===== src/rtl/dsp_cas_ctrl_pkg.sv =====
// Shared constants and types for the DSP cascade controller.
package dsp_cas_ctrl_pkg;

  localparam int unsigned DSP_LAT     = 4;   // AREG/BREG=2, MREG=1, PREG=1
  localparam int unsigned DSP_A_W     = 30;
  localparam int unsigned DSP_D_W     = 27;
  localparam int unsigned DSP_B_W     = 18;
  localparam int unsigned DSP_P_W     = 48;
  localparam int unsigned DSP_PACK_SH = 18;  // default offset of the high weight in the pre-adder sum
  localparam int unsigned LEN_W       = 16;

  typedef enum logic [1:0] {
    S_IDLE  = 2'd0,
    S_RUN   = 2'd1,
    S_DRAIN = 2'd2,
    S_DONE  = 2'd3
  } cas_state_e;

endpackage


===== src/rtl/dsp_cas_ctrl_skew.sv =====
// Depth-N register delay line used to skew DSP operands per cascade stage.
module dsp_skew_line #(
  parameter int unsigned W = 18,
  parameter int unsigned N = 1
) (
  input  logic         clk,
  input  logic         rst,
  input  logic [W-1:0] din,
  output logic [W-1:0] dout
);

  if (N == 0) begin : g_pass
    assign dout = din;
  end else begin : g_pipe
    logic [W-1:0] pipe_q [N];

    // Shift the operand one slot per cycle; reset flushes the whole line.
    always_ff @(posedge clk) begin
      if (rst) begin
        for (int k = 0; k < int'(N); k++) pipe_q[k] <= '0;
      end else begin
        pipe_q[0] <= din;
        for (int k = 1; k < int'(N); k++) pipe_q[k] <= pipe_q[k-1];
      end
    end

    assign dout = pipe_q[N-1];
  end

endmodule


===== src/rtl/dsp_cas_ctrl.sv =====
// Frame controller for a cascaded packed-weight DSP chain: issues skewed
// operands, tags beats through the chain latency and accumulates the two
// packed results unpacked from the last stage's P output.
module dsp_cas_ctrl #(
  parameter int unsigned CAS_NUM = 4,
  parameter int unsigned FEAT_W  = 8,
  parameter int unsigned WGT_W   = 8,
  parameter int unsigned PACK_SH = dsp_cas_ctrl_pkg::DSP_PACK_SH,
  parameter int unsigned ACC_W   = 32
) (
  input  logic                       I_clk,
  input  logic                       I_rst,
  input  logic                       I_start,
  input  logic [15:0]                I_len,
  input  logic                       I_vld,
  output logic                       O_rdy,
  input  logic [CAS_NUM*FEAT_W-1:0]  I_feature,
  input  logic [CAS_NUM*WGT_W-1:0]   I_weight_l,
  input  logic [CAS_NUM*WGT_W-1:0]   I_weight_h,
  output logic [CAS_NUM*18-1:0]      O_dsp_feature,
  output logic [CAS_NUM*30-1:0]      O_dsp_weight_l,
  output logic [CAS_NUM*27-1:0]      O_dsp_weight_h,
  input  logic [47:0]                I_dsp_p,
  output logic signed [ACC_W-1:0]    O_res_l,
  output logic signed [ACC_W-1:0]    O_res_h,
  output logic                       O_done,
  output logic                       O_busy
);

  import dsp_cas_ctrl_pkg::*;

  localparam int unsigned LAT = DSP_LAT + CAS_NUM - 1;

  cas_state_e              state_q, state_d;
  logic [LEN_W-1:0]        cnt_q, cnt_d;
  logic                    rdy_q, rdy_d;
  logic                    busy_q, busy_d;
  logic                    done_q, done_d;
  logic                    acc_clr;
  logic                    xfer;
  logic                    tag;
  logic [LAT-1:0]          vld_sr_q;
  logic signed [ACC_W-1:0] acc_l_q, acc_h_q;
  logic signed [ACC_W-1:0] unp_l, unp_h;

  assign xfer = I_vld & rdy_q;
  assign tag  = vld_sr_q[LAT-1];

  // Next-state, beat counter and registered-output decode.
  always_comb begin
    state_d = state_q;
    cnt_d   = cnt_q;
    acc_clr = 1'b0;
    case (state_q)
      S_IDLE: begin
        if (I_start) begin
          acc_clr = 1'b1;
          if (I_len != '0) begin
            cnt_d   = I_len;
            state_d = S_RUN;
          end else begin
            state_d = S_DONE;
          end
        end
      end
      S_RUN: begin
        if (xfer) begin
          cnt_d = cnt_q - LEN_W'(1);
          if (cnt_q == LEN_W'(1)) state_d = S_DRAIN;
        end
      end
      S_DRAIN: begin
        if (vld_sr_q == '0) state_d = S_DONE;
      end
      S_DONE:  state_d = S_IDLE;
      default: state_d = S_IDLE;
    endcase
    rdy_d  = (state_d == S_RUN);
    busy_d = (state_d != S_IDLE);
    done_d = (state_d == S_DONE);
  end

  // State register and registered control outputs.
  always_ff @(posedge I_clk) begin
    if (I_rst) begin
      state_q <= S_IDLE;
      cnt_q   <= '0;
      rdy_q   <= 1'b0;
      busy_q  <= 1'b0;
      done_q  <= 1'b0;
    end else begin
      state_q <= state_d;
      cnt_q   <= cnt_d;
      rdy_q   <= rdy_d;
      busy_q  <= busy_d;
      done_q  <= done_d;
    end
  end

  // Unpack P: the high field absorbs the borrow left by a negative low field.
  always_comb begin
    unp_l = ACC_W'($signed(I_dsp_p[PACK_SH-1:0]));
    unp_h = ACC_W'($signed(I_dsp_p[DSP_P_W-1:PACK_SH])) + ACC_W'(I_dsp_p[PACK_SH-1]);
  end

  // Beat tags follow the chain latency; tagged P values wrap into the accumulators.
  always_ff @(posedge I_clk) begin
    if (I_rst) begin
      vld_sr_q <= '0;
      acc_l_q  <= '0;
      acc_h_q  <= '0;
    end else begin
      vld_sr_q <= {vld_sr_q[LAT-2:0], xfer};
      if (acc_clr) begin
        acc_l_q <= '0;
        acc_h_q <= '0;
      end else if (tag) begin
        acc_l_q <= acc_l_q + unp_l;
        acc_h_q <= acc_h_q + unp_h;
      end
    end
  end

  for (genvar i = 0; i < int'(CAS_NUM); i++) begin : g_stage
    logic [DSP_B_W-1:0] feat_c;
    logic [DSP_A_W-1:0] wl_c;
    logic [DSP_D_W-1:0] wh_c;

    // Bubbles feed zero operands so the chain keeps advancing cleanly.
    always_comb begin
      feat_c = '0;
      wl_c   = '0;
      wh_c   = '0;
      if (xfer) begin
        feat_c = DSP_B_W'($signed(I_feature[i*FEAT_W +: FEAT_W]));
        wl_c   = DSP_A_W'($signed(I_weight_l[i*WGT_W +: WGT_W]));
        wh_c   = DSP_D_W'($signed(I_weight_h[i*WGT_W +: WGT_W])) << PACK_SH;
      end
    end

    dsp_skew_line #(.W(DSP_B_W), .N(i + 1)) u_skew_b (
      .clk (I_clk), .rst (I_rst), .din (feat_c),
      .dout(O_dsp_feature[i*DSP_B_W +: DSP_B_W])
    );
    dsp_skew_line #(.W(DSP_A_W), .N(i + 1)) u_skew_a (
      .clk (I_clk), .rst (I_rst), .din (wl_c),
      .dout(O_dsp_weight_l[i*DSP_A_W +: DSP_A_W])
    );
    dsp_skew_line #(.W(DSP_D_W), .N(i + 1)) u_skew_d (
      .clk (I_clk), .rst (I_rst), .din (wh_c),
      .dout(O_dsp_weight_h[i*DSP_D_W +: DSP_D_W])
    );
  end

  assign O_rdy   = rdy_q;
  assign O_busy  = busy_q;
  assign O_done  = done_q;
  assign O_res_l = acc_l_q;
  assign O_res_h = acc_h_q;

endmodule


===== config.mk =====
export PLATFORM = ihp-sg13g2
export DESIGN_NAME = dsp_cas_ctrl
export DESIGN_NICKNAME = d
export VERILOG_FILES = /design/src/rtl/dsp_cas_ctrl_pkg.sv /design/src/rtl/dsp_cas_ctrl_skew.sv /design/src/rtl/dsp_cas_ctrl.sv
export SDC_FILE = /design/constraint.sdc
export NUM_CORES = 1
export LEC_CHECK = 0
export BUFFER_PORTS_ARGS = -buffer_cell sg13g2_buf_2
export CORE_AREA = 22 22 314 317
export CTS_CLUSTER_DIAMETER = 120
export DETAILED_ROUTE_END_ITERATION = 16
export DIE_AREA = 0 0 336 339
export PLACE_DENSITY_LB_ADDON = 0.12
export SYNTH_ARGS = -nofsm -noshare
export SYNTH_HDL_FRONTEND = slang
export SYNTH_SLANG_ARGS = --single-unit

===== constraint.sdc =====
create_clock -name I_clk -period 2.9 [get_ports I_clk]
set_clock_uncertainty 0.05 [all_clocks]
set_input_delay 0.145 -clock I_clk [delete_from_list [all_inputs] [get_ports I_clk]]
set_output_delay 0.145 -clock I_clk [all_outputs]
set_load 0.01 [all_outputs]

=== Word level (Yosys, flattened, before mapping) ===
Memory sizes are Yosys's and may differ from the RTL's.
Index checks and enable logic that the tools add are counted.

* Add/sub/neg operators: 4
* Equal/unequal tests: 9
* Multiplexer cells: 60
* Bitwise logic cells: 28
* Reductions and logical operators: 10

{| class="wikitable"
|+ Operator list
! kind !! number
|-
| two-way mux 30 bit || 14
|-
| two-way mux 27 bit || 14
|-
| two-way mux 18 bit || 14
|-
| two-way mux 16 bit || 3
|-
| adder 32 x 18 -> 32 bit || 1
|-
| adder 32 x 31 -> 32 bit || 1
|-
| case mux 16 bit (2 select lines) || 1
|-
| adder 30 x 2 -> 31 bit || 1
|-
| OR reduction 30 bit || 1
|-
| bitwise OR 1 bit || 27
|-
| OR reduction 27 bit || 1
|-
| OR reduction 18 bit || 1
|-
| == test 16 x 1 -> 1 bit (second input constant) || 1
|-
| nonzero test 16 bit || 1
|-
| subtractor 16 x 1 -> 16 bit (second input constant) || 1
|-
| two-way mux 2 bit || 5
|-
| two-way mux 1 bit || 8
|-
| case mux 2 bit (4 select lines) || 1
|-
| logical NOT 7 bit || 1
|-
| == test 2 bit (second input constant) || 3
|-
| inequality test 2 bit (second input constant) || 3
|-
| == test 2 x 1 -> 1 bit (second input constant) || 2
|-
| AND reduction 4 bit || 1
|-
| nonzero test 2 bit || 2
|-
| other kinds (3) || 3
|}

* Register bits: 92
* Memory bits (writable): 750
* Input bits: 164
* Output and inout bits: 367
* Word-level logic and storage cells: 131
* Memories kept: 12

{| class="wikitable"
|+ Memories
! name !! words !! width !! rd ports !! clocked after memory_dff !! wr ports !! RTL line !! source
|-
| g_stage[3].u_skew_a.g_pipe.pipe_q || 4 || 30 || 4 || 0 || 4 || dsp_cas_ctrl_skew.sv:15 || <nowiki>logic [W-1:0] pipe_q [N];</nowiki>
|-
| g_stage[3].u_skew_d.g_pipe.pipe_q || 4 || 27 || 4 || 0 || 4 || dsp_cas_ctrl_skew.sv:15 ||
|-
| g_stage[2].u_skew_a.g_pipe.pipe_q || 3 || 30 || 3 || 0 || 3 || dsp_cas_ctrl_skew.sv:15 ||
|-
| g_stage[2].u_skew_d.g_pipe.pipe_q || 3 || 27 || 3 || 0 || 3 || dsp_cas_ctrl_skew.sv:15 ||
|-
| g_stage[3].u_skew_b.g_pipe.pipe_q || 4 || 18 || 4 || 0 || 4 || dsp_cas_ctrl_skew.sv:15 ||
|-
| g_stage[1].u_skew_a.g_pipe.pipe_q || 2 || 30 || 2 || 0 || 2 || dsp_cas_ctrl_skew.sv:15 ||
|-
| 6 more memories || n/a || n/a || n/a || n/a || n/a || n/a ||
|}

=== Longest topological paths before layout ===
Gate-level depths: netlist of the first run.

* Depth in word-level cells: 5
* Gate-level depth with buffers: 18
* Depth with buffers taken out: 11

=== Hierarchy ===
From an unflattened synthesis of the first run, not the netlist that was laid out.

* Cell total of the unflattened synthesis: 2859
* Area total of the unflattened synthesis: 64673.3 sq um

{| class="wikitable"
|+ By module, submodules not included
! module !! times used !! cells an instance !! area an instance (sq um)
|-
| dsp_cas_ctrl || 1 || 1113 || 14356.3
|-
| dsp_skew_line (g_stage[3].u_skew_a) || 1 || 255 || 7878.1
|-
| dsp_skew_line (g_stage[3].u_skew_d) || 1 || 229 || 6626.2
|-
| dsp_skew_line (g_stage[2].u_skew_a) || 1 || 221 || 6230.6
|-
| dsp_skew_line (g_stage[2].u_skew_d) || 1 || 199 || 5604.7
|-
| dsp_skew_line (g_stage[3].u_skew_b) || 1 || 153 || 4804.5
|-
| dsp_skew_line (g_stage[1].u_skew_a) || 1 || 158 || 4243.9
|-
| dsp_skew_line (g_stage[1].u_skew_d) || 1 || 142 || 3792.1
|-
| dsp_skew_line (g_stage[2].u_skew_b) || 1 || 133 || 3726.8
|-
| dsp_skew_line (g_stage[1].u_skew_b) || 1 || 95 || 2518.4
|-
| dsp_skew_line (g_stage[0].u_skew_a) || 1 || 64 || 1928.7
|-
| dsp_skew_line (g_stage[0].u_skew_d) || 1 || 58 || 1783.6
|-
| dsp_skew_line (g_stage[0].u_skew_b) || 1 || 39 || 1179.4
|}

=== Worst setup path before layout of the first run ===
OpenSTA, ideal clock, no wires.

* Path type: flip-flop to flip-flop
* Start point: reg acc_h_q[0] (netlist: O_res_h[0])
* End point: reg acc_h_q[28] (netlist: O_res_h[28])
* Setup time: 0.122 ns
* Arrival time: 1.957 ns
* Data required time: 2.728 ns
* Setup slack: 0.772 ns
* Cell stages (with the launch flop): 17
* Path buffers: 5
* Path through: dfrbpq_1 a21oi_2 or3_2 buf_8 a221oi_1 or3_1 buf_4 a21o_1 buf_8 a221oi_1 buf_4 nand3_1 buf_4 nand4_1 and3_1 nor4_1 mux2_1

* Longest elaborated chain between the ends: 1

{| class="wikitable"
|+ RTL lines
! item !! RTL line !! source
|-
| start: declaration || dsp_cas_ctrl.sv:43 || <nowiki>logic signed [ACC_W-1:0] acc_l_q, acc_h_q;</nowiki>
|-
| start signal: assignment || dsp_cas_ctrl.sv:119 || <nowiki>acc_h_q <= acc_h_q + unp_h;</nowiki>
|-
| adder 32 x 31 -> 32 bit || dsp_cas_ctrl.sv:119 ||
|}

No other way between the ends.
A chain may end at the register's enable or synchronous reset.

=== Worst setup path after layout of the first run ===
* Start point: reg acc_h_q[3] (netlist: O_res_h[3])
* End point: reg acc_h_q[30] (netlist: O_res_h[30])

The elaborated chain is that of the path after synthesis.

==> impl.org, run 1 <==
** Run status
- Run status :: complete, no violations

** Critical path
- Data arrival time at the worst-slack endpoint :: 2.70 ns
- The critical path is of the flip-flop to flip-flop type.
- In this run the critical register-to-register path is launched from O_res_h[3].
- The critical path starts at O_res_h[3].
- RR Endpoint :: O_res_h[30]
- The number of cells on the worst reg-to-reg path is 11.
- Setup slack of the most critical reg-to-reg path :: about 0.29 ns
- Endpoint type of the worst setup path :: flip-flop
- Kind of start point of the critical path :: flip-flop
- Data on the critical path is required at its endpoint by 2.99 ns.
- Of all nets on the critical path, the largest fanout is 6.
- End point of the critical path :: O_res_h[30]

** Placement
- Placed cells :: 2360
- Total of buffers placed on input and output ports :: 458
- Detailed placement finished with a half-perimeter wire length of 51820 um.
- At the end of routability-driven placement, the weighted congestion stood at 0.5813.

** Floorplanning
- The die is approximately 340 um wide.
- The core region is 84940 sq um.
- Number of rows created at floorplan :: 77
- Initial Util :: a little over a third
- # Taps :: 0
- Ports placed on the boundary :: approximately 530
- Die ar. :: 113900 sq um
- From bottom edge to top edge, the die measures 339 um.

** Synth
- The number of different library cells used by synthesis comes to 37.
- The synthesized design contains about 330 register bits.
- The share of synthesized area in the top cell type comes to 55.08%.
- Cells taking the most area after synthesis :: dfrbpq_1, buf_1, nor2b_1
- dfrbpq_1 takes more of the synthesized area than any other cell.
- The average instance in the mapped netlist occupies 16.60 sq um.
- For this run, the register share of the synthesized area comes to 55.08%.
- Synthesis handed over a netlist of 1779 instances.
- In this run the cell area of the synthesized design comes to approximately 30000 sq um.
- YS warnings :: 4

** Layout
- NumNets Final :: around 2700
- The count of cells in the finished layout, fillers not included, comes to 2515.
- In the final layout, the share of cells above drive strength 1 is 21.11%.
- Synth-to-Final Area Change :: 30.50%
- Final antenna diode count :: 0

** CTS
- CTS tree :: built
- The number of setup buffers added after CTS is 0.
- H-tree Lvls :: 3
- Number of buffers on the longest clock path :: 3
- After clock tree synthesis, the clock-pin slew on the worst setup and hold paths is 0.03 ns.
- The tree is rooted in a buf_16.
- Counting every sink on the clock net gives 332.
- Total CTS buffers :: 51
- Hold buffers post-CTS :: 96
- Number of gates resized after CTS :: 0
- At the later pin of the worst-skew pair, clock insertion delay measures ~0.28 ns.

** Routing
- In the detailed route, the total length drawn on Metal4 is 570 um.
- For this block, the routed nets add up to roughly 65000 um of wire.
- Vias per cell :: ~4.8
- Number of routed nets with antenna violations :: 0
- Detailed-route wire length per cell :: 25.67 um
- Across all layers, the routed design uses 12188 vias.
- Amount of wire on Metal3 after detailed routing :: 27270 um
- After the first detailed-routing iteration, the DRC count stood at approximately 440.
- Number of design rule violations left after detail routing :: 0
- Wire length the detailed router placed on Metal2 :: between 30000 and 40000 um
- The pre-antenna-repair detailed-routing pass consisted of 5 iterations.

** Global routing
- Entering global routing, the biggest net connects 9 pins.
- The number of antenna violations at the first check in global routing came to 0.
- Global routing consumed, over all layers together, 7.284% of the routing resources.
- Leftover overflow at the end of global routing :: 0
- The first global-routing pass estimated 95820 um of wire.
- Via count of the first global-routing pass :: about 13000

** Hold path
- The path class of the tightest hold or removal check is primary input to flip-flop.

** Pwr
- In this run switching power makes up 15.43% of total power.
- For this design the static power due to leakage is 3.137 uW.
- Across the VDD grid, the largest voltage drop is 0.006298 V.
- Per report_power, the clock group accounts for 38.4% of the total.
- The share of total power dissipated in sequential elements is 56.7%.
- The analysis attributes to net switching a power of 1719 uW.
- Combinational cells account for 4.9% of the total power.
- Total power per unit cell area :: about 290 nW/um^2
- Internal power summed over all cells :: 9420 uW

** STA
- Number of slew-limit violations in the final report :: 0
- Final setup violation count :: 0
- Adding up every negative setup slack in the final design gives 0 ns.
- The count of final hold-check violations is 0.
- Final period utilization :: 90.14%
- The worst path needs 2.614 ns of the cycle, external delays included.
- Based on the critical path, the design can be clocked at up to 0.3826 GHz.
- Setup repair after global routing missed its margin :: false
- In this run the tightest slew margin relative to its limit is 75.99%.
- The number of max-fanout violations in the final report was 0.
- Worst Max-Slew Pin Slew :: 0.6019 ns

** Run
- Number of violations of the max-capacitance limit :: 0
-- area by class of cell --
type / count / area, sq um
fill: 5043 / 46410
sequential: 332 / 16260
multi-input combinational: 1014 / 9985
timing repair buffer: 656 / 6468
tie: 404 / 2932
clock buffer: 58 / 2609
inverter: 50 / 272.2
clock inverter: 1 / 5.443
-- flip-flops by register name, indices dropped and copies added (netlist names) --
register	count
g_stage.u_skew_d.g_pipe.pipe_q	80
g_stage.u_skew_b.g_pipe.pipe_q	80
O_res_h	32
cnt_q	16
O_busy	1
O_res_l	32
O_done	1
O_rdy	1
vld_sr_q	7
state_q	2
g_stage.u_skew_a.g_pipe.pipe_q	80
-- Yosys cell counts --
cell and number:
or2_1 21, xnor2_1 46, and3_1 12, nor3_2 2
nand4_1 9, nand2_1 84, tiehi 1, mux2_1 18
a21o_1 16, buf_8 8, nor2_1 131, nor2_2 2
o21ai_1 89, dfrbpq_1 332, nor4_1 26, nor4_2 1
and2_1 134, or4_1 7, xor2_1 32, nor2b_1 156
or3_2 1, nand3b_1 14, buf_2 10, inv_1 50
tielo 1, a21oi_2 6, buf_4 11, nand3_1 35
a21oi_1 59, and4_1 6, mux4_1 1, nand2b_1 13
buf_1 352, or3_1 10, nor3_1 33, a22oi_1 29
a221oi_1 21
-- metal layers --
metal	part of all wire [%]	global-route usage, %	vias up
Metal4	0.88	0	0
Metal3	42	11.22	132
Metal5	0	0	-
Metal1	-	-	6873
Metal2	57	18.62	5183
-- power by group through the flow --
stage	clock, uW	combinational [uW]	sequential, uW
after floorplan	0	310	6360
after global placement	0	451	6360
after detailed placement	0	456	6360
after CTS	4390	538	6310
after global routing	4550	612	6310
final	4280	547	6310
-- how the worst min path moves through the flow --
stage          depth (start not counted)                                       end  slack (ns)                                startpoint
5_1_grt                                3                                  cnt_q[0]       0.009                                  I_len[0]
3_5_place_dp                           1  g_stage[1].u_skew_b.g_pipe.pipe_q[0][18]        0.20   g_stage[1].u_skew_b.g_pipe.pipe_q[0][0]
6_report                               3                                  cnt_q[0]        0.06                                  I_len[0]
4_1_cts                                3                                  cnt_q[0]       0.002                                  I_len[0]
3_3_place_gp                           1  g_stage[2].u_skew_b.g_pipe.pipe_q[0][40]        0.20  g_stage[2].u_skew_b.g_pipe.pipe_q[0][22]
2_1_floorplan                          1   g_stage[0].u_skew_a.g_pipe.pipe_q[0][0]        0.18                             I_weight_l[0]
-- metrics by stage --
stage	total power [uW]	util (%)	hold WS, ns	worst slack (ns)	cell area [sq um]
3_3_place_gp	6814	40.44	0.1975	0.4032	34350
4_1_cts	11240	45.37	0.002056	0.2727	38540
5_1_grt	11480	45.37	0.009321	0.05452	38540
2_1_floorplan	6670	-	0.1815	0.7717	32450
6_report	11140	45.37	0.05611	0.2860	38540
3_5_place_dp	6820	40.44	0.1978	0.2917	34350
-- worst max-delay path, cell delays in order (launching register included) --
cell and delay, ns:
dfrbpq_1 0.21, nand2_1 0.09, and3_1 0.17, a221oi_1 0.09
or3_1 0.25, a21o_1 0.21, a221oi_1 0.31, nand3_1 0.27
a221oi_1 0.41, or3_1 0.22, and3_1 0.14, nor3_2 0.04
-- logic make-up (layout without fill, tap and decap cells) --
| group | count (synthesis) | count (layout) | share of synthesized area, % |
|---|---|---|---|
| AOI/OAI and AO/OA | 220 | 220 | 7.628 |
| muxes | 19 | 19 | 1.235 |
| buffers and inverters | 431 | 765 | 11.06 |
| and+or+nand+nor | 697 | 697 | 21.11 |
| DFF | 332 | 332 | 55.08 |
| other | 2 | 404 | 0.04916 |
| xor gates and xnor gates | 78 | 78 | 3.834 |
-- cells in the final DEF (no fill, tap or decap), types with 7 or more instances in the layout --
master | netlist | routed
xor2_1 | 32 | 32
nor4_1 | 26 | 26
mux2_1 | 18 | 18
nand2b_1 | 13 | 13
and2_1 | 134 | 134
nand2_1 | 84 | 84
a21o_1 | 16 | 16
o21ai_1 | 89 | 89
a21oi_1 | 59 | 59
nor2_1 | 131 | 131
a221oi_1 | 21 | 21
inv_1 | 50 | 51
or4_1 | 7 | 7
nand3_1 | 35 | 35
dlygate4sd3_1 | 0 | 96
or3_1 | 10 | 10
tielo | 1 | 72
or2_1 | 21 | 21
tiehi | 1 | 332
nor2b_1 | 156 | 156
nand3b_1 | 14 | 14
a22oi_1 | 29 | 29
and3_1 | 12 | 12
nor3_1 | 33 | 33
nand4_1 | 9 | 9
dfrbpq_1 | 332 | 332
buf_16 | 0 | 57
buf_1 | 352 | 99
xnor2_1 | 46 | 46
buf_2 | 10 | 461
(Power assumes the default switching activity.)
==> run 2: changes to the inputs <==
Settings changed: PLACE_DENSITY_LB_ADDON 0.12 to default, TNS_END_PERCENT from default to 1.
==> impl.org, run 2 (synthesis results as in run 1) <==
** Run status
- The run finished with clean final reports.

** STA
- Setup repair after global routing left no endpoint under its margin.
- The remaining max-slew budget at the tightest pin is 78.16% (+2.2 points).
- Final period utilization :: 86.57% (-3.6 points)
- Pins over their fanout limit :: 0 (unchanged)
- The final critical-path required period is 2.510 ns (-0.1035 ns).
- The final setup TNS was 0 ns (unchanged).
- Final setup violation count :: 0 (unchanged)
- The fmax was 0.3983 GHz (+4.1%).
- Number of slew-limit violations in the final report :: 0 (unchanged)
- Worst Max-Slew Pin Slew :: 0.5476 ns (-0.05430 ns)
- The count of final hold-check violations was 0 (unchanged).

** Critical path
- The startpoint identified for the worst register-to-register timing path is O_res_h[3].
- Endpoint type of the worst setup path :: flip-flop
- Critical path peak fanout :: 6 (unchanged)
- Depth of the critical timing path with buffers and inverters included :: 12 (+1)
- STA classifies the critical path startpoint as a flip-flop.
- The minimum setup slack among reg-to-reg paths is 0.39 ns (+0.10 ns).
- Stage delay of the slowest cell on the critical path :: 0.33 ns (-0.08 ns)
- Data required time of the critical path :: 3.00 ns (about the same)
- Counting stages on the worst path, the most repeated cell is a221oi_1.
- Startpoint-to-endpoint class of the critical path :: flip-flop to flip-flop
- Walking the worst path, the cells encountered are nand2_1 -> and3_1 -> a221oi_1 -> or3_1 -> a21o_1 -> a221oi_1 -> nand3_1 -> a221oi_1 -> buf_2 -> o21ai_1 -> and3_1 -> nor3_2.
- Worst reg2reg path depth :: 12 (+1)
- Buf+Inv Stages, Crit Path :: 1 (+1)
- The worst register-to-register path ends at O_res_h[30].
- The slowest stage of the critical path is the a221oi_1 cell.
- Data arrival time at the worst-slack endpoint :: 2.61 ns (-0.09 ns)
- Tracing the worst setup path back leads to its startpoint at O_res_h[3].
- The most critical setup path has its endpoint at O_res_h[30].
- In this design, the largest share of critical-path delay is due to simple AND/OR/NAND/NOR gates.

** CTS
- Source-to-sink clock delay at the later pin of the worst-skew pair :: 0.27 ns (about the same)
- H-tree Lvls :: 3 (unchanged)
- Clk slew on worst S/H paths :: 0.03 ns (about the same)
- Total CTS buffers :: 51 (unchanged)
- Clock tree synthesis selected as its root buffer the cell buf_16.
- CTS tree :: built
- Number of gates resized after CTS :: 0 (unchanged)
- The number of sinks driven by the clock tree is 332 (unchanged).
- Number of buffers on the longest clock path :: 3 (unchanged)

** Floorplanning
- Core footprint :: 84940 sq um (unchanged)
- The I/O pin count is 531 (unchanged).
- The area of the die came to 113900 sq um (unchanged).
- # Taps :: 0 (unchanged)
- The count of standard-cell rows came to 77 (unchanged).
- Initial Util :: 34.76% (unchanged)
- The width of the die came to 336 um (unchanged).
- Overall die height :: 339 um (unchanged)

** Layout
- Fraction of layout cells with a size suffix above 1 :: 21.09% (-0.025 points)
- The antenna diode count is 0 (unchanged).
- Commonest non-fill, non-tap cell in the layout :: buf_2
- Leaving out fill and tap cells, the most frequent cells in the layout are buf_2, dfrbpq_1, tiehi.
- The synthesis-to-layout area growth came to 30.57% (about the same).
- The final design area excluding fillers is 38560 sq um (about the same).
- The largest registers in the layout are g_stage.u_skew_a.g_pipe.pipe_q (80), g_stage.u_skew_b.g_pipe.pipe_q (80), g_stage.u_skew_d.g_pipe.pipe_q (80).
- The final net count was 2677 (+0.15%).
- Fillers :: 4918 (-2.5%)

** Global routing
- The pin count of the biggest net entering global routing is 9 (unchanged).
- Via count of the first global-routing pass :: 13169 (+4.1%)
- Leftover overflow at the end of global routing :: 0 (unchanged)
- Wire length of the first global-routing pass :: 98320 um (+2.6%)
- The number of antenna violations at the first check in global routing is 0 (unchanged).
- GRT Util Overall :: 7.416% (+0.13 points)

** Placement
- The estimated wirelength of the detail-placed design is 53290 um (+2.8%).
- The global placement routability congestion came to 0.6186 (+6.4%).
- Placed Area :: 34370 sq um (about the same)
- Total of buffers placed on input and output ports :: 458 (unchanged)

** Routing
- The count of antenna-violating nets left after detailed routing is 0 (unchanged).
- Metal4 WL :: 1324 um (+130%)
- The overall routed net length came to 66720 um (+3.4%).
- Initial DRT Pass Iterations :: 4 (-1)
- Amount of wire on Metal3 after detailed routing :: 30320 um (+11%)
- Vias after detailed routing :: 12776 (+4.8%)
- Vias per cell :: 5.074 (+4.7%)
- The violation count after the first detailed-routing iteration was 584 (+32%).
- The wire length per cell was 26.50 um (+3.2%).
- Number of design rule violations left after detail routing :: 0 (unchanged)
- Wire length the detailed router placed on Metal2 :: 35030 um (-4.6%)

** Pwr
- The peak supply drop came to 0.007324 V (+16%).
- Leakage dissipation :: 3.162 uW (+0.79%)
- The power density of the placed cells is 287.8 nW/um^2 (-0.45%).

** Hold path
- The min-delay analysis places its worst path in the category primary input to flip-flop.

** Run
- Number of violations of the max-capacitance limit :: 0 (unchanged)
-- run 2: cell count changes in the layout (fill, tap and decap cells not counted) --
| cell | change |
|---|---|
| dlygate4sd3_1 | +1 |
| inv_1 | -1 |
| inv_4 | +1 |
| buf_1 | +3 |
| buf_8 | -1 |
-- run 2: repair_timing --
item / CTS / global route
setup buffers: 0 / 1
hold endpoints to repair: 98 / 0
hold buffers: 97 / 0
setup endpoints to repair: 0 / 1
-- run 2: stage by stage --
stage	hold WS [ns]	power (uW)	util, %	cells	worst slack (ns)
finish	0.06558	11100	45.39	2518	0.3896
detailed placement	0.1978	6820	40.46	2362	0.2509
floorplan	0.1815	6670	-	2181	0.7717
CTS	0.01363	11170	45.38	2517	0.2617
global route	0.03531	11410	45.39	2518	0.1995
global placement	0.1973	6808	40.46	2362	0.4252
-- run 2: worst reg2reg max path: cells and delay by family (launching register included) --
family	cells	stage delay, ns
AOI/OAI and AO/OA	5	0.96
buffers and inverters	1	0.15
DFF	1	0.21
and+or+nand+nor	6	1.01
-- run 2: cell type report --
class	count	area (sq um)	area share [%]
Clock buffer	57	2586	6.706
Timing Repair Buffer	660	6506	16.88
Inverter	50	272.2	0.7059
Clock inverter	1	10.89	0.02824
Sequential cell	332	16260	42.18
Tie cell	404	2932	7.605
Multi-Input combinational cell	1014	9985	25.90
-- run 2: routing by layer --
metal	vias to the layer above	GRT usage, %	share of wire [%]
Metal2	5663	18.15	53
Metal5	-	0	0.072
Metal3	243	11.97	45
Metal1	6865	-	-
Metal4	5	0.1182	2.0
-- run 2: how the worst min path moves through the flow --
stage / cells past startpoint / startpoint / end / slack, ns
CTS: 3 / I_len[0] / cnt_q[0] / 0.01
finish: 3 / I_len[0] / cnt_q[0] / 0.07
global route: 3 / I_len[0] / cnt_q[0] / 0.04
global placement: 1 / g_stage[2].u_skew_d.g_pipe.pipe_q[0][48] / g_stage[2].u_skew_d.g_pipe.pipe_q[0][75] / 0.20
detailed placement: 1 / g_stage[2].u_skew_d.g_pipe.pipe_q[0][50] / g_stage[2].u_skew_d.g_pipe.pipe_q[0][77] / 0.20
floorplan: 1 / I_weight_l[0] / g_stage[0].u_skew_a.g_pipe.pipe_q[0][0] / 0.18
-- run 2: power breakdown --
group / internal (uW) / switching [uW] / total (uW)
sequential: 6290 / 20.0 / 6320
clock: 2860 / 1360 / 4220
combinational: 246 / 311 / 558
==> run 3: changes to the inputs <==
Settings changed: CELL_PAD_IN_SITES_DETAIL_PLACEMENT from default to 1, CELL_PAD_IN_SITES_GLOBAL_PLACEMENT from default to 2, CORE_AREA 22 22 314 317 to 22 22 318 321, DIE_AREA 0 0 336 339 to 0 0 340 343, PLACE_DENSITY_LB_ADDON from default to 0.1, RECOVER_POWER from default to 25.
==> impl.org, run 3 (synthesis results as in run 1) <==
** STA
- The transition time at the pin with the least slew margin is 0.5258 ns (-0.02186 ns).
- Headroom to the max-slew limit :: 79.03% (+0.87 points)
- The max-slew violation total from the final report came to 0 (unchanged).
- Fin crit period :: 2.456 ns (-0.05468 ns)
- Setup repair after global routing left no endpoint under its margin.
- Setup TNS Final :: 0 ns (unchanged)
- Final setup violation count :: 0 (unchanged)
- Number of endpoints with negative hold slack in the final report :: 0 (unchanged)
- Maximum clock rate :: 0.4072 GHz (+2.2%)
- Pins over their fanout limit :: 0 (unchanged)
- The final worst-path cycle share was 84.68% (-1.9 points).

** CTS
- Root buf cell :: buf_16
- Number of gates resized after CTS :: 0 (unchanged)
- Total CTS buffers :: 52 (+2.0%)
- The count of hold-fix buffers inserted at cts was 97 (unchanged).
- The buffer depth of the longest clock path came to 3 (unchanged).
- Clk slew on worst S/H paths :: 0.03 ns (about the same)
- The number of sinks driven by the clock tree is 332 (unchanged).
- H-tree Lvls :: 3 (unchanged)
- The post-CTS setup buffer count came to 0 (unchanged).
- CTS tree :: built
- Source-to-sink clock delay at the later pin of the worst-skew pair :: 0.28 ns (about the same)

** Routing
- The overall routed net length was 69610 um (+4.3%).
- The detail-routed via count per cell came to 4.903 (-3.4%).
- Detailed router's first-iteration violation count :: 462 (-21%)
- The count of antenna-violating nets left after detailed routing was 0 (unchanged).
- Amount of wire on Metal3 after detailed routing :: 29410 um (-3.0%)
- Metal4 WL :: 716 um (-46%)
- Initial DRT Pass Iterations :: 5 (+1)
- The wire length the detailed router placed on Metal2 was 39480 um (+13%).
- The wire length per cell is 27.64 um (+4.3%).
- After detailed routing, no signal wire sits above Metal4.
- The via count of the routed design was 12347 (-3.4%).
- The remaining routing DRC violations is 0 (unchanged).

** Global routing
- Antenna violations before repair :: 0 (unchanged)
- Leftover overflow at the end of global routing :: 0 (unchanged)
- Pin count of the biggest net entering global routing :: 9 (unchanged)
- The total global routing track utilization was 7.607% (+0.19 points).
- The first-pass GRT wire length came to 102300 um (+4.1%).
- The via count of the first global-routing pass is 13561 (+3.0%).

** Floorplanning
- The well-tap cell count is 0 (unchanged).
- The die extent in y came to 343 um (+1.2%).
- The effective utilization at floorplan was 33.87% (-0.89 points).
- Die span in x :: 340 um (+1.2%)
- The I/O pin count came to 531 (unchanged).
- Number of rows created at floorplan :: 78 (+1.3%)
- Die ar. :: 116600 sq um (+2.4%)
- Core footprint :: 87180 sq um (+2.6%)

** Critical path
- The data required time of the worst path came to 3.00 ns (about the same).
- Most used cell along the critical path :: a221oi_1
- Traced cell by cell, the critical path runs through nand2_1 -> and3_1 -> a221oi_1 -> or3_1 -> a21o_1 -> a221oi_1 -> nand3_1 -> a221oi_1 -> buf_1 -> o21ai_1 -> a21o_1 -> a21oi_2.
- Data arrival time at the worst-slack endpoint :: 2.56 ns (-0.05 ns)
- STA classifies the critical path endpoint as a flip-flop.
- Buf+Inv Stages, Crit Path :: 1 (unchanged)
- The top fanout value on the critical path is 6 (unchanged).
- Crit path max-delay family :: compound AO/OA/AOI/OAI gates
- Kind of start point of the critical path :: flip-flop
- Stage delay of the slowest cell on the critical path :: 0.33 ns (about the same)
- The worst setup path is of the flip-flop to flip-flop kind.
- Slowest cell on the critical path :: a221oi_1

** Run status
- Run status :: complete, no violations

** Placement
- The number of buffer cells added on primary ports is 458 (unchanged).
- The global placement routability congestion is 0.5823 (-5.9%).
- The estimated wirelength of the detail-placed design came to 56770 um (+6.5%).

** Pwr
- The leakage power figure came to 3.055 uW (-3.4%).
- The power density of the placed cells came to 292.0 nW/um^2 (+1.4%).
- The peak supply drop is 0.004903 V (-33%).

** Hold path
- Tightest Hold Check Type :: primary input to flip-flop

** Layout
- Final antenna diode count :: 0 (unchanged)
- Synth-to-Final Area Change :: 29.76%
- The top cell types in the final layout, fill and taps aside, are dfrbpq_1, tiehi, buf_2.
- The largest registers in the layout are g_stage.u_skew_a.g_pipe.pipe_q (80), g_stage.u_skew_b.g_pipe.pipe_q (80), g_stage.u_skew_d.g_pipe.pipe_q (80).
- The fraction of final layout cells sized beyond drive strength 1 came to 15.09% (-6.0 points).
- Final core occ :: 43.95% (-1.4 points)
- The final net count was 2676 (-0.037%).

** Run
- The total of max-cap violations came to 0 (unchanged).
-- run 3: worst register-to-register path, stage delays in order, from the launching register on --
cell and delay, ns:
dfrbpq_1 0.21, nand2_1 0.11, and3_1 0.18, a221oi_1 0.09, or3_1 0.29, a21o_1 0.23, a221oi_1 0.33, nand3_1 0.18
a221oi_1 0.16, buf_1 0.17, o21ai_1 0.12, a21o_1 0.15, a21oi_2 0.06
-- run 3: where the power goes --
part	internal (uW)	switching [uW]	total [uW]
sequential	6290	19.6	6310
combinational	242	312	554
clock	2910	1410	4320
total	9450	1740	11200
-- run 3: final timing paths --
check,depth (start not counted),to,start,slack (ns)
max,12,O_res_h[29],O_res_h[3],0.44
min,3,cnt_q[0],I_len[0],0.07
max reg2reg,12,O_res_h[29],O_res_h[3],0.44
min reg2reg,1,g_stage[3].u_skew_a.g_pipe.pipe_q[0][118],g_stage[3].u_skew_a.g_pipe.pipe_q[0][89],0.20
-- run 3: layout make-up --
cell class | count | area [sq um]
Timing Repair Buffer | 658 | 6214
Sequential cell | 332 | 16260
Multi-Input combinational cell | 1014 | 9985
Clock buffer | 58 | 2631
Inverter | 50 | 272.2
Clock inverter | 2 | 18.14
Tie cell | 404 | 2932
Fill cell | 6028 | 48860
-- run 3: metal layers --
| layer | vias up | global-route usage [%] |
|---|---|---|
| Metal5 | - | 0 |
| Metal4 | 0 | 0.1684 |
| Metal3 | 85 | 11.94 |
| Metal2 | 5387 | 19.09 |
| Metal1 | 6875 | - |
-- run 3: metrics by stage --
step | setup WS [ns] | total power [uW] | cells | hold slack [ns] | instance area (sq um)
floorplan | 0.7717 | 6670 | 2181 | 0.1815 | 32450
global placement | 0.5451 | 6822 | 2361 | 0.1969 | 34360
detailed placement | 0.4534 | 6831 | 2361 | 0.1989 | 34360
CTS | 0.4543 | 11290 | 2518 | 0.01676 | 38600
global route | 0.2415 | 11530 | 2518 | 0.02049 | 38320
finish | 0.4442 | 11190 | 2518 | 0.06590 | 38320
